[src/rtl/sma_ch_sched_if.sv]
// Channel request and result handshake bundle for sma_ch_sched.
interface sma_ch_sched_if #(
    parameter int NUM_CH = 4,
    parameter int DW     = 16
);
    localparam int CW = $clog2(NUM_CH);

    logic [NUM_CH-1:0]    ch_valid;
    logic [NUM_CH*DW-1:0] ch_x;
    logic [NUM_CH-1:0]    ch_ready;
    logic                 y_valid;
    logic                 y_ready;
    logic signed [DW-1:0] y;
    logic [CW-1:0]        y_ch;

    modport master (
        output ch_valid, ch_x, y_ready,
        input  ch_ready, y_valid, y, y_ch
    );

    modport slave (
        input  ch_valid, ch_x, y_ready,
        output ch_ready, y_valid, y, y_ch
    );
endinterface

[src/rtl/sma_ch_sched.sv]
// Time-shared 4-tap moving average over NUM_CH channels with round-robin grant
// and a single-entry output register.
//
// state | meaning
// EMPTY | no result held, y_valid=0
// FULL  | result held on y/y_ch, y_valid=1
module sma_ch_sched #(
    parameter int NUM_CH = 4,
    parameter int DW     = 16
) (
    input  logic          clk,
    input  logic          rst,
    input  logic          clr,
    sma_ch_sched_if.slave bus
);
    localparam int CW = $clog2(NUM_CH);
    localparam int AW = DW + 2;

    localparam logic [0:0] EMPTY = 1'b0;
    localparam logic [0:0] FULL  = 1'b1;

    logic [0:0]           state;
    logic [CW-1:0]        last;
    logic signed [DW-1:0] xp1 [NUM_CH];
    logic signed [DW-1:0] xp2 [NUM_CH];
    logic signed [DW-1:0] xp3 [NUM_CH];
    logic signed [DW-1:0] xp4 [NUM_CH];
    logic signed [AW-1:0] acc [NUM_CH];
    logic signed [DW-1:0] y_q;
    logic [CW-1:0]        y_ch_q;

    logic                 cap;
    logic                 found;
    logic [CW-1:0]        gidx;
    logic [NUM_CH-1:0]    gnt;
    logic                 accept;
    logic signed [DW-1:0] x_sel;
    logic signed [AW-1:0] acc_new;
    logic signed [AW-1:0] acc_bias;
    logic signed [AW-1:0] q;
    logic signed [DW-1:0] y_next;
    logic                 q_unused;

    assign cap = !clr && ((state == EMPTY) || bus.y_ready);

    // Search starts one past the last grant; offset NUM_CH wraps back to last itself.
    always_comb begin
        found = 1'b0;
        gidx  = '0;
        for (int i = 1; i <= NUM_CH; i++) begin
            if (!found && bus.ch_valid[last + CW'(i)]) begin
                found = 1'b1;
                gidx  = last + CW'(i);
            end
        end
    end

    // rst gates the grant directly so nothing is offered while reset is held.
    assign gnt          = (rst && cap && found) ? ({{(NUM_CH-1){1'b0}}, 1'b1} << gidx) : '0;
    assign bus.ch_ready = gnt;
    assign accept       = |(bus.ch_valid & gnt);

    assign x_sel    = bus.ch_x[gidx*DW +: DW];
    assign acc_new  = acc[gidx] - {{2{xp4[gidx][DW-1]}}, xp4[gidx]} + {{2{x_sel[DW-1]}}, x_sel};
    // Bias negatives by 3 before the arithmetic shift to truncate toward zero.
    assign acc_bias = acc_new + (acc_new[AW-1] ? AW'(3) : AW'(0));
    assign q        = acc_bias >>> 2;
    assign y_next   = {q[AW-1], q[DW-2:0]};
    assign q_unused = ^q[DW:DW-1];

    always_ff @(posedge clk or negedge rst) begin
        if (!rst) begin
            state  <= EMPTY;
            last   <= CW'(NUM_CH - 1);
            y_q    <= '0;
            y_ch_q <= '0;
            for (int i = 0; i < NUM_CH; i++) begin
                xp1[i] <= '0;
                xp2[i] <= '0;
                xp3[i] <= '0;
                xp4[i] <= '0;
                acc[i] <= '0;
            end
        end else if (clr) begin
            state  <= EMPTY;
            last   <= CW'(NUM_CH - 1);
            y_q    <= '0;
            y_ch_q <= '0;
            for (int i = 0; i < NUM_CH; i++) begin
                xp1[i] <= '0;
                xp2[i] <= '0;
                xp3[i] <= '0;
                xp4[i] <= '0;
                acc[i] <= '0;
            end
        end else if (accept) begin
            state     <= FULL;
            last      <= gidx;
            y_q       <= y_next;
            y_ch_q    <= gidx;
            xp4[gidx] <= xp3[gidx];
            xp3[gidx] <= xp2[gidx];
            xp2[gidx] <= xp1[gidx];
            xp1[gidx] <= x_sel;
            acc[gidx] <= acc_new;
        end else if (state == FULL && bus.y_ready) begin
            state <= EMPTY;
        end
    end

    assign bus.y_valid = (state == FULL);
    assign bus.y       = y_q;
    assign bus.y_ch    = y_ch_q;
endmodule

[src/flat_wrapper.sv]
// flat-port wrapper written by rule: the top's interface ports become plain ports
module sma_ch_sched_flat 
#(
    parameter int NUM_CH = 4,
    parameter int DW     = 16
)
  (clk, rst, clr, bus_ch_valid, bus_ch_x, bus_y_ready, bus_ch_ready, bus_y_valid, bus_y, bus_y_ch);
  sma_ch_sched_if #(.NUM_CH(NUM_CH), .DW(DW)) bus_i ();
  input  logic clk;
  input  logic rst;
  input  logic clr;
  input wire logic [$bits(bus_i.ch_valid)-1:0] bus_ch_valid;
  input wire logic [$bits(bus_i.ch_x)-1:0] bus_ch_x;
  input wire logic [$bits(bus_i.y_ready)-1:0] bus_y_ready;
  output wire logic [$bits(bus_i.ch_ready)-1:0] bus_ch_ready;
  output wire logic [$bits(bus_i.y_valid)-1:0] bus_y_valid;
  output wire logic [$bits(bus_i.y)-1:0] bus_y;
  output wire logic [$bits(bus_i.y_ch)-1:0] bus_y_ch;
  assign bus_i.ch_valid = bus_ch_valid;
  assign bus_i.ch_x = bus_ch_x;
  assign bus_i.y_ready = bus_y_ready;
  assign bus_ch_ready = bus_i.ch_ready;
  assign bus_y_valid = bus_i.y_valid;
  assign bus_y = bus_i.y;
  assign bus_y_ch = bus_i.y_ch;
  sma_ch_sched #(.NUM_CH(NUM_CH), .DW(DW)) u_core (.clk(clk), .rst(rst), .clr(clr), .bus(bus_i));
endmodule
[config.mk]
export PLATFORM = asap7
export DESIGN_NAME = sma_ch_sched_flat
export DESIGN_NICKNAME = d
export VERILOG_FILES = /design/src/rtl/sma_ch_sched_if.sv /design/src/rtl/sma_ch_sched.sv /design/src/flat_wrapper.sv
export SDC_FILE = /design/constraint.sdc
export NUM_CORES = 1
export LEC_CHECK = 0
export BUFFER_PORTS_ARGS = -buffer_cell BUFx4_ASAP7_75t_R
export CORE_MARGIN = 1
export CORE_UTILIZATION = 55
export CORNER = BC
export DETAILED_ROUTE_END_ITERATION = 10
export PLACE_DENSITY = 0.88
export SYNTH_ARGS = -nofsm -noshare
export SYNTH_HDL_FRONTEND = slang
export SYNTH_SLANG_ARGS = --single-unit
export TNS_END_PERCENT = 5
[constraint.sdc]
# times in ps, capacitances in fF
create_clock -name clk -period 695 [get_ports clk]
set_input_delay 139 -clock clk [delete_from_list [all_inputs] [get_ports clk]]
set_output_delay 139 -clock clk [all_outputs]
set_load 5 [all_outputs]
==> results_dict.tcl, run 1 <==
set metrics [dict create \
    status "finished clean" \
    p_int_mw 1.37 \
    fin_skew_ps 7.13 \
    grt_pass1_wl_um 9430 \
    hold_start "u_core.xp3[41]" \
    yosysTopAreaCell "DFFASRHQNx1" \
    synth_cell_types 45 \
    wl_per_cell_um 2.65 \
    fin_cells 2281 \
    synth_top_area_share_pct 48.2 \
    min_to "u_core.xp4[41]" \
    postRouteAntennaNets 0 \
    ios 95 \
    antenna_cells 0 \
    placementRows 82 \
    core-area_sq_um 494 \
    switchingPower_mw 1.02 \
    cp_common_cell "MAJx2" \
    dr.pass1.iters 5 \
    h-tree-depth 1 \
    final.fill_count 2210 \
    via_per_inst 8.63 \
    grt.overflow.total 0 \
    yosysWarningCount 1 \
    max-clock-path-buffers 3 \
    async_flop_share_pct 100 \
    regArea_sq_um 132 \
    required_ps 746 \
    portBuffers 94 \
    final_cell_area_sq_um 305 \
    slowest_stage "FAx1" \
    slew_violations 0 \
    cts_made_buffers 18 \
    syn_area_per_cell_sq_um 0.157 \
    max-slew-margin-rel_pct 6.67 \
    syn_inst 1751 \
    drive_above_1_share_pct 19.0 \
    reg2reg_setup_slack_ps 94 \
    fin_crit_ps 634 \
    maxCapViolCount 0 \
    dp_cells 2250 \
    multi_input_area_sq_um 127 \
    grt_max_degree 133 \
    slowest_delay_ps 108 \
    reg2reg_from "u_core.last[1]" \
    finalSetupTns_ps 0 \
    cp_num_buf_inv 3 \
    postCtsSetupBuffers 0 \
    drc 0 \
    p_sw_share_pct 42.7 \
    cts.clk_slew.worst_paths_ps 14 \
    cts_resized 0 \
    clock-sinks 349 \
    holdBufCountCts 0 \
    rsz0062_at_grt "false" \
    dpl_cell_area_sq_um 298 \
    synth.most_common_cell "DFFASRHQNx1" \
    die_w_um 24.3 \
    root_buffer "BUFx8" \
    synth_seq_area_share_pct 48.2 \
    seqPwrFrac_pct 22.8 \
    critPathKind "primary input to flip-flop" \
    clk_latency_ps 70 \
    drtIter0Drc 761 \
    critPathLaunchType "primary input" \
    die_height_um 24.3 \
    grt_pass1_vias 17300 \
    period_share_pct 91.2 \
    place_hpwl_um 3910 \
    total_leakage_power_nw 140 \
    grt_util_all_layers_pct 12.2 \
    synth_area_sq_um 274 \
    areaGrowthSynthToFinish_pct 11.3 \
    cp.arrival_ps 685 \
    die-area_sq_um 592 \
    cp_cell_sequence "BUFx4 -> AND2x2 -> AO21x1 -> NAND2x1 -> NAND2x2 -> BUFx6f -> OA21x2 -> INVx1 -> FAx1 -> MAJx2 -> MAJx2 -> MAJx2 -> AO21x1 -> AOI21x1 -> OA211x2 -> AO31x2 -> AND4x2 -> OR2x2 -> AO32x2" \
    hold_depth 1 \
    setup_viol_count_final 0 \
    combPwrFrac_pct 55.2 \
    netlist_top_cells_area "DFFASRHQNx1, OAI21x1, OR3x1" \
    powerDensity_nw_per_um2 7850 \
    globalplace.congestion 0.607 \
    cts_tree "built" \
    reg2reg_to "u_core.bus.y[10]" \
    cp_top_family "adder cells" \
    worst-path-max-fanout 20 \
    hp-class "flip-flop to flip-flop" \
    ys_seq_elements 349 \
    power.share.clock_pct 22.0 \
    vias 19700 \
    peakVddDrop_v 0.00470 \
    crit_path_end_kind "flip-flop" \
    reg2reg_depth 17 \
    hold_viol 0 \
    synth_top_flop_cell "DFFASRHQNx1" \
    start_util_pct 55.6 \
    nets 2196 \
    tightest_slew_ps 299 \
    netlist_top_cells_count "DFFASRHQNx1, OAI21x1, OR3x1" \
    clock.fmax_mhz 1580 \
    drt_wl_total_um 6040 \
]
-- state kept, by name, indices dropped and copies added, names as in the netlist --
| register | cells |
|---|---|
| u_core.last | 2 |
| u_core.bus.y_ch | 2 |
| u_core.xp1 | 64 |
| u_core.xp2 | 64 |
| u_core.xp4 | 64 |
| u_core.bus.y_valid | 1 |
| u_core.xp3 | 64 |
| u_core.bus.y | 16 |
| u_core.acc | 72 |
-- logic make-up (layout without fill, tap and decap cells) --
| group | Yosys count | in the layout | share of synthesized area (%) |
|---|---|---|---|
| buffers and inverters | 220 | 238 | 5.38 |
| XOR/XNOR | 41 | 41 | 2.40 |
| other | 1 | 349 | 0.0159 |
| flip-flops | 349 | 349 | 48.2 |
| adder cells (fa/ha/maj) | 31 | 31 | 1.93 |
| AND/OR/NAND/NOR | 507 | 507 | 16.6 |
| AO/OA/AOI/OAI | 602 | 602 | 25.4 |
-- metrics by stage --
step / util, % / total power, mW / setup slack (ps) / hold WS, ps
floorplan: - / 1.66 / 17.4 / 36.2
global placement: 60.3 / 1.84 / 14.5 / 36.6
detailed placement: 60.3 / 1.86 / 3.83 / 36.9
CTS: 61.8 / 2.38 / 71.9 / 31.8
global route: 61.8 / 2.45 / 56.7 / 32.9
finish: 61.8 / 2.40 / 60.8 / 31.9
-- placed cells by master (no fill, tap or decap), drive strengths merged, types with 14 or more instances in the layout --
cell,instances
OR3,305
AO21,69
MAJ,14
OAI21,348
AO221,51
XNOR2,18
OA21,88
TIEHI,349
INV,57
XOR2,23
NAND2,18
FA,17
AND3,115
BUF,180
DFFASRHQN,349
AND2,26
-- metal layers --
| layer | up-vias | GRT usage (%) | routed length, um |
|---|---|---|---|
| M5 | 6 | 1.81 | 134 |
| M3 | 2039 | 25.0 | 3040 |
| M4 | 124 | 3.18 | 1040 |
| M7 | - | 0.114 | 6 |
| M2 | 10900 | 29.8 | 1810 |
| M1 | 6604 | - | - |
| M6 | 2 | 0.0529 | 8 |
-- power groups by stage --
stage	logic [mW]	registers [mW]	clock network, mW
2_1_floorplan	1.11	0.552	0
3_3_place_gp	1.29	0.555	0
3_5_place_dp	1.31	0.557	0
4_1_cts	1.31	0.546	0.527
5_1_grt	1.36	0.547	0.546
6_report	1.32	0.546	0.528
-- cell type report --
class | instances | share of cell area, %
clock buffers | 26 | 2.17
clock inverters | 4 | 0.186
inverters | 54 | 0.797
multi-input cells | 1181 | 41.7
flip-flops and latches | 349 | 43.3
well taps | 164 | 1.57
tie cells | 349 | 5.00
repair buffers | 154 | 5.23
-- worst max path at each step --
stage,startpoint,to,slack (ps),depth (start not counted)
2_1_floorplan,bus_ch_valid[1],u_core.bus.y[13],17,23
3_3_place_gp,bus_ch_valid[1],u_core.bus.y[13],15,20
3_5_place_dp,bus_ch_valid[1],u_core.bus.y[10],4,19
4_1_cts,bus_ch_valid[1],u_core.bus.y[13],72,19
5_1_grt,bus_ch_valid[1],u_core.bus.y[13],57,19
6_report,bus_ch_valid[1],u_core.bus.y[13],61,19
-- worst register-to-register path, stage delays in order, from the launching register on --
cell         delay, ps
DFFASRHQNx1         63
AO221x2             44
NAND2x2             22
BUFx3               30
AO221x1             29
OA21x2              17
INVx1               13
FAx1               108
MAJx2               49
MAJx2               22
MAJx2               27
AO21x1              23
AOI21x1             13
OA211x2             21
AO31x2              31
AND3x4              28
AND5x1              31
AO221x2             17
No activity file was read; power rests on OpenSTA's default activity.
==> run 2, diff against run 1 <==
- CORE_UTILIZATION: 55 -> 56
- PLACE_DENSITY: 0.88 -> 0.9
==> run 2 against run 1 <==
Effect of this change:
- sequential share of layout area fell by 0.14 points
- worst hold slack got worse by 2.1 ps
- critical path depth did not move
- cell count rose by 0.39%
- register-to-register slack improved by 2 ps
- clock power rose by 4.0%
- sequential cell count did not move
- first-iteration DRC count rose by 22%
- design area rose by 0.33%
- die area fell by 1.6%
- worst setup slack improved by 9.5 ps
- critical endpoint is now u_core.bus.y[10]
- largest cell class unchanged
==> results_dict.tcl, run 2 (synthesis results as in run 1) <==
set metrics [dict create \
    status "finished clean" \
    globalplace.congestion 0.627 \
    cts_tree "built" \
    areaGrowthSynthToFinish_pct 11.7 \
    holdBufCountCts 0 \
    cts_resized 0 \
    clk_latency_ps 72 \
    drtIter0Drc 925 \
    setup_slack_ps 70.3 \
    reg2reg_to "u_core.bus.y[10]" \
    postRouteAntennaNets 0 \
    crit_path_end_kind "flip-flop" \
    clock.fmax_mhz 1600 \
    grt_pass1_wl_um 9410 \
    max-slew-margin-rel_pct 11.2 \
    worstSetupEndpoint "u_core.bus.y[10]" \
    core-area_sq_um 483 \
    grt_util_all_layers_pct 12.2 \
    antenna_cells 0 \
    cts_made_buffers 18 \
    postCtsSetupBuffers 0 \
    nets 2205 \
    die-area_sq_um 582 \
    maxCapViolCount 0 \
    fin_skew_ps 8.11 \
    dr.pass1.iters 4 \
    finalSetupTns_ps 0 \
    cp.arrival_ps 677 \
    max-clock-path-buffers 3 \
    h-tree-depth 1 \
    critPathKind "primary input to flip-flop" \
    reg2reg_depth 17 \
    dpl_cell_area_sq_um 299 \
    largest_reg_flops 72 \
    final.fill_count 2069 \
    grt_pass1_vias 17300 \
    worst-path-max-fanout 25 \
    final_cell_mix "DFFASRHQNx1, TIEHIx1, OAI21x1" \
    clock-sinks 349 \
    p_total_mw 2.42 \
    portBuffers 94 \
    cp_cell_sequence "BUFx4 -> INVx2 -> AO221x2 -> NAND2x2 -> BUFx6f -> BUFx3 -> AO221x1 -> OA21x2 -> FAx1 -> MAJx2 -> MAJx2 -> MAJx2 -> AO21x1 -> AOI21x1 -> OA211x2 -> AO31x2 -> AND3x4 -> AND5x1 -> AO221x2" \
    slew_violations 0 \
    die_height_um 24.1 \
    whs_ps 29.8 \
    reg2reg_from "u_core.last[1]" \
    via_per_inst 8.49 \
    fin_crit_ps 625 \
    root_buffer "BUFx8" \
    rsz0062_at_grt "false" \
    start_util_pct 56.8 \
    vias 19500 \
    slowest_stage "FAx1" \
    hold_viol 0 \
    cp-startpoint "bus_ch_valid[1]" \
    hp-class "flip-flop to flip-flop" \
    final_cell_area_sq_um 306 \
    grt.overflow.total 0 \
    drt_wl_total_um 6020 \
    largest-register "u_core.acc" \
    place_hpwl_um 3970 \
    die_w_um 24.1 \
    required_ps 747 \
    cp_common_cell "MAJx2" \
    wl_per_cell_um 2.63 \
    setup_viol_count_final 0 \
    peakVddDrop_v 0.0108 \
    placementRows 81 \
    slowest_delay_ps 104 \
    period_share_pct 89.9 \
    cts.clk_slew.worst_paths_ps 17 \
    ios 95 \
    grt_max_degree 138 \
    powerDensity_nw_per_um2 7900 \
    drc 0 \
    drive_above_1_share_pct 19.4 \
    total_leakage_power_nw 141 \
    critPathLaunchType "primary input" \
    reg2reg_setup_slack_ps 96 \
    tightest_slew_ps 284 \
    dpl_worst_slack_ps 12.1 \
]
## run 2: layout make-up
type / instances / area [sq um] / area share, %
tie: 349 / 15.3 / 4.98
clock inverter: 7 / 0.846 / 0.276
sequential: 349 / 132 / 43.2
timing repair buffer: 163 / 16.7 / 5.45
tap: 162 / 4.72 / 1.54
clock buffer: 25 / 6.75 / 2.20
inverter: 54 / 2.43 / 0.795
multi-input combinational: 1181 / 127 / 41.6
## run 2: report_power, final
part | leakage [nW] | internal [mW] | switching (mW) | total (mW)
sequential | 35.2 | 0.514 | 0.0316 | 0.545
clock | 7.22 | 0.282 | 0.267 | 0.549
combinational | 98.1 | 0.596 | 0.732 | 1.33
total | 141 | 1.39 | 1.03 | 2.42
## run 2: worst min-delay path by stage
| stage | startpoint | depth (start not counted) | endpoint | slack [ps] |
|---|---|---|---|---|
| 2_1_floorplan | u_core.xp3[0] | 1 | u_core.xp4[0] | 36 |
| 3_3_place_gp | u_core.xp1[27] | 1 | u_core.xp2[27] | 37 |
| 3_5_place_dp | u_core.xp2[50] | 1 | u_core.xp3[50] | 37 |
| 4_1_cts | u_core.xp2[29] | 1 | u_core.xp3[29] | 33 |
| 5_1_grt | u_core.xp2[45] | 1 | u_core.xp3[45] | 33 |
| 6_report | u_core.xp2[29] | 1 | u_core.xp3[29] | 30 |
## run 2: per-stage QoR
step,std cells,util (%)
after floorplan,2099,-
after global placement,2258,61.9
after detailed placement,2258,61.9
after CTS,2290,63.4
after global routing,2290,63.4
final,2290,63.4
## run 2: per-layer routing
| layer | global-route usage (%) | up-vias | wire length [um] |
|---|---|---|---|
| M6 | 0 | 0 | 0 |
| M2 | 30.3 | 10600 | 1770 |
| M3 | 24.5 | 2076 | 2980 |
| M5 | 2.54 | 4 | 187 |
| M4 | 3.21 | 126 | 1090 |
| M7 | 0 | - | 0 |
| M1 | - | 6623 | - |
## run 2: worst max-delay path: cells and delay by family
family                     cells  cell delay (ps)
buffers and inverters          4               75
and+or+nand+nor                3               73
adders and majority gates      4              200
AOI/OAI and AO/OA              8              178
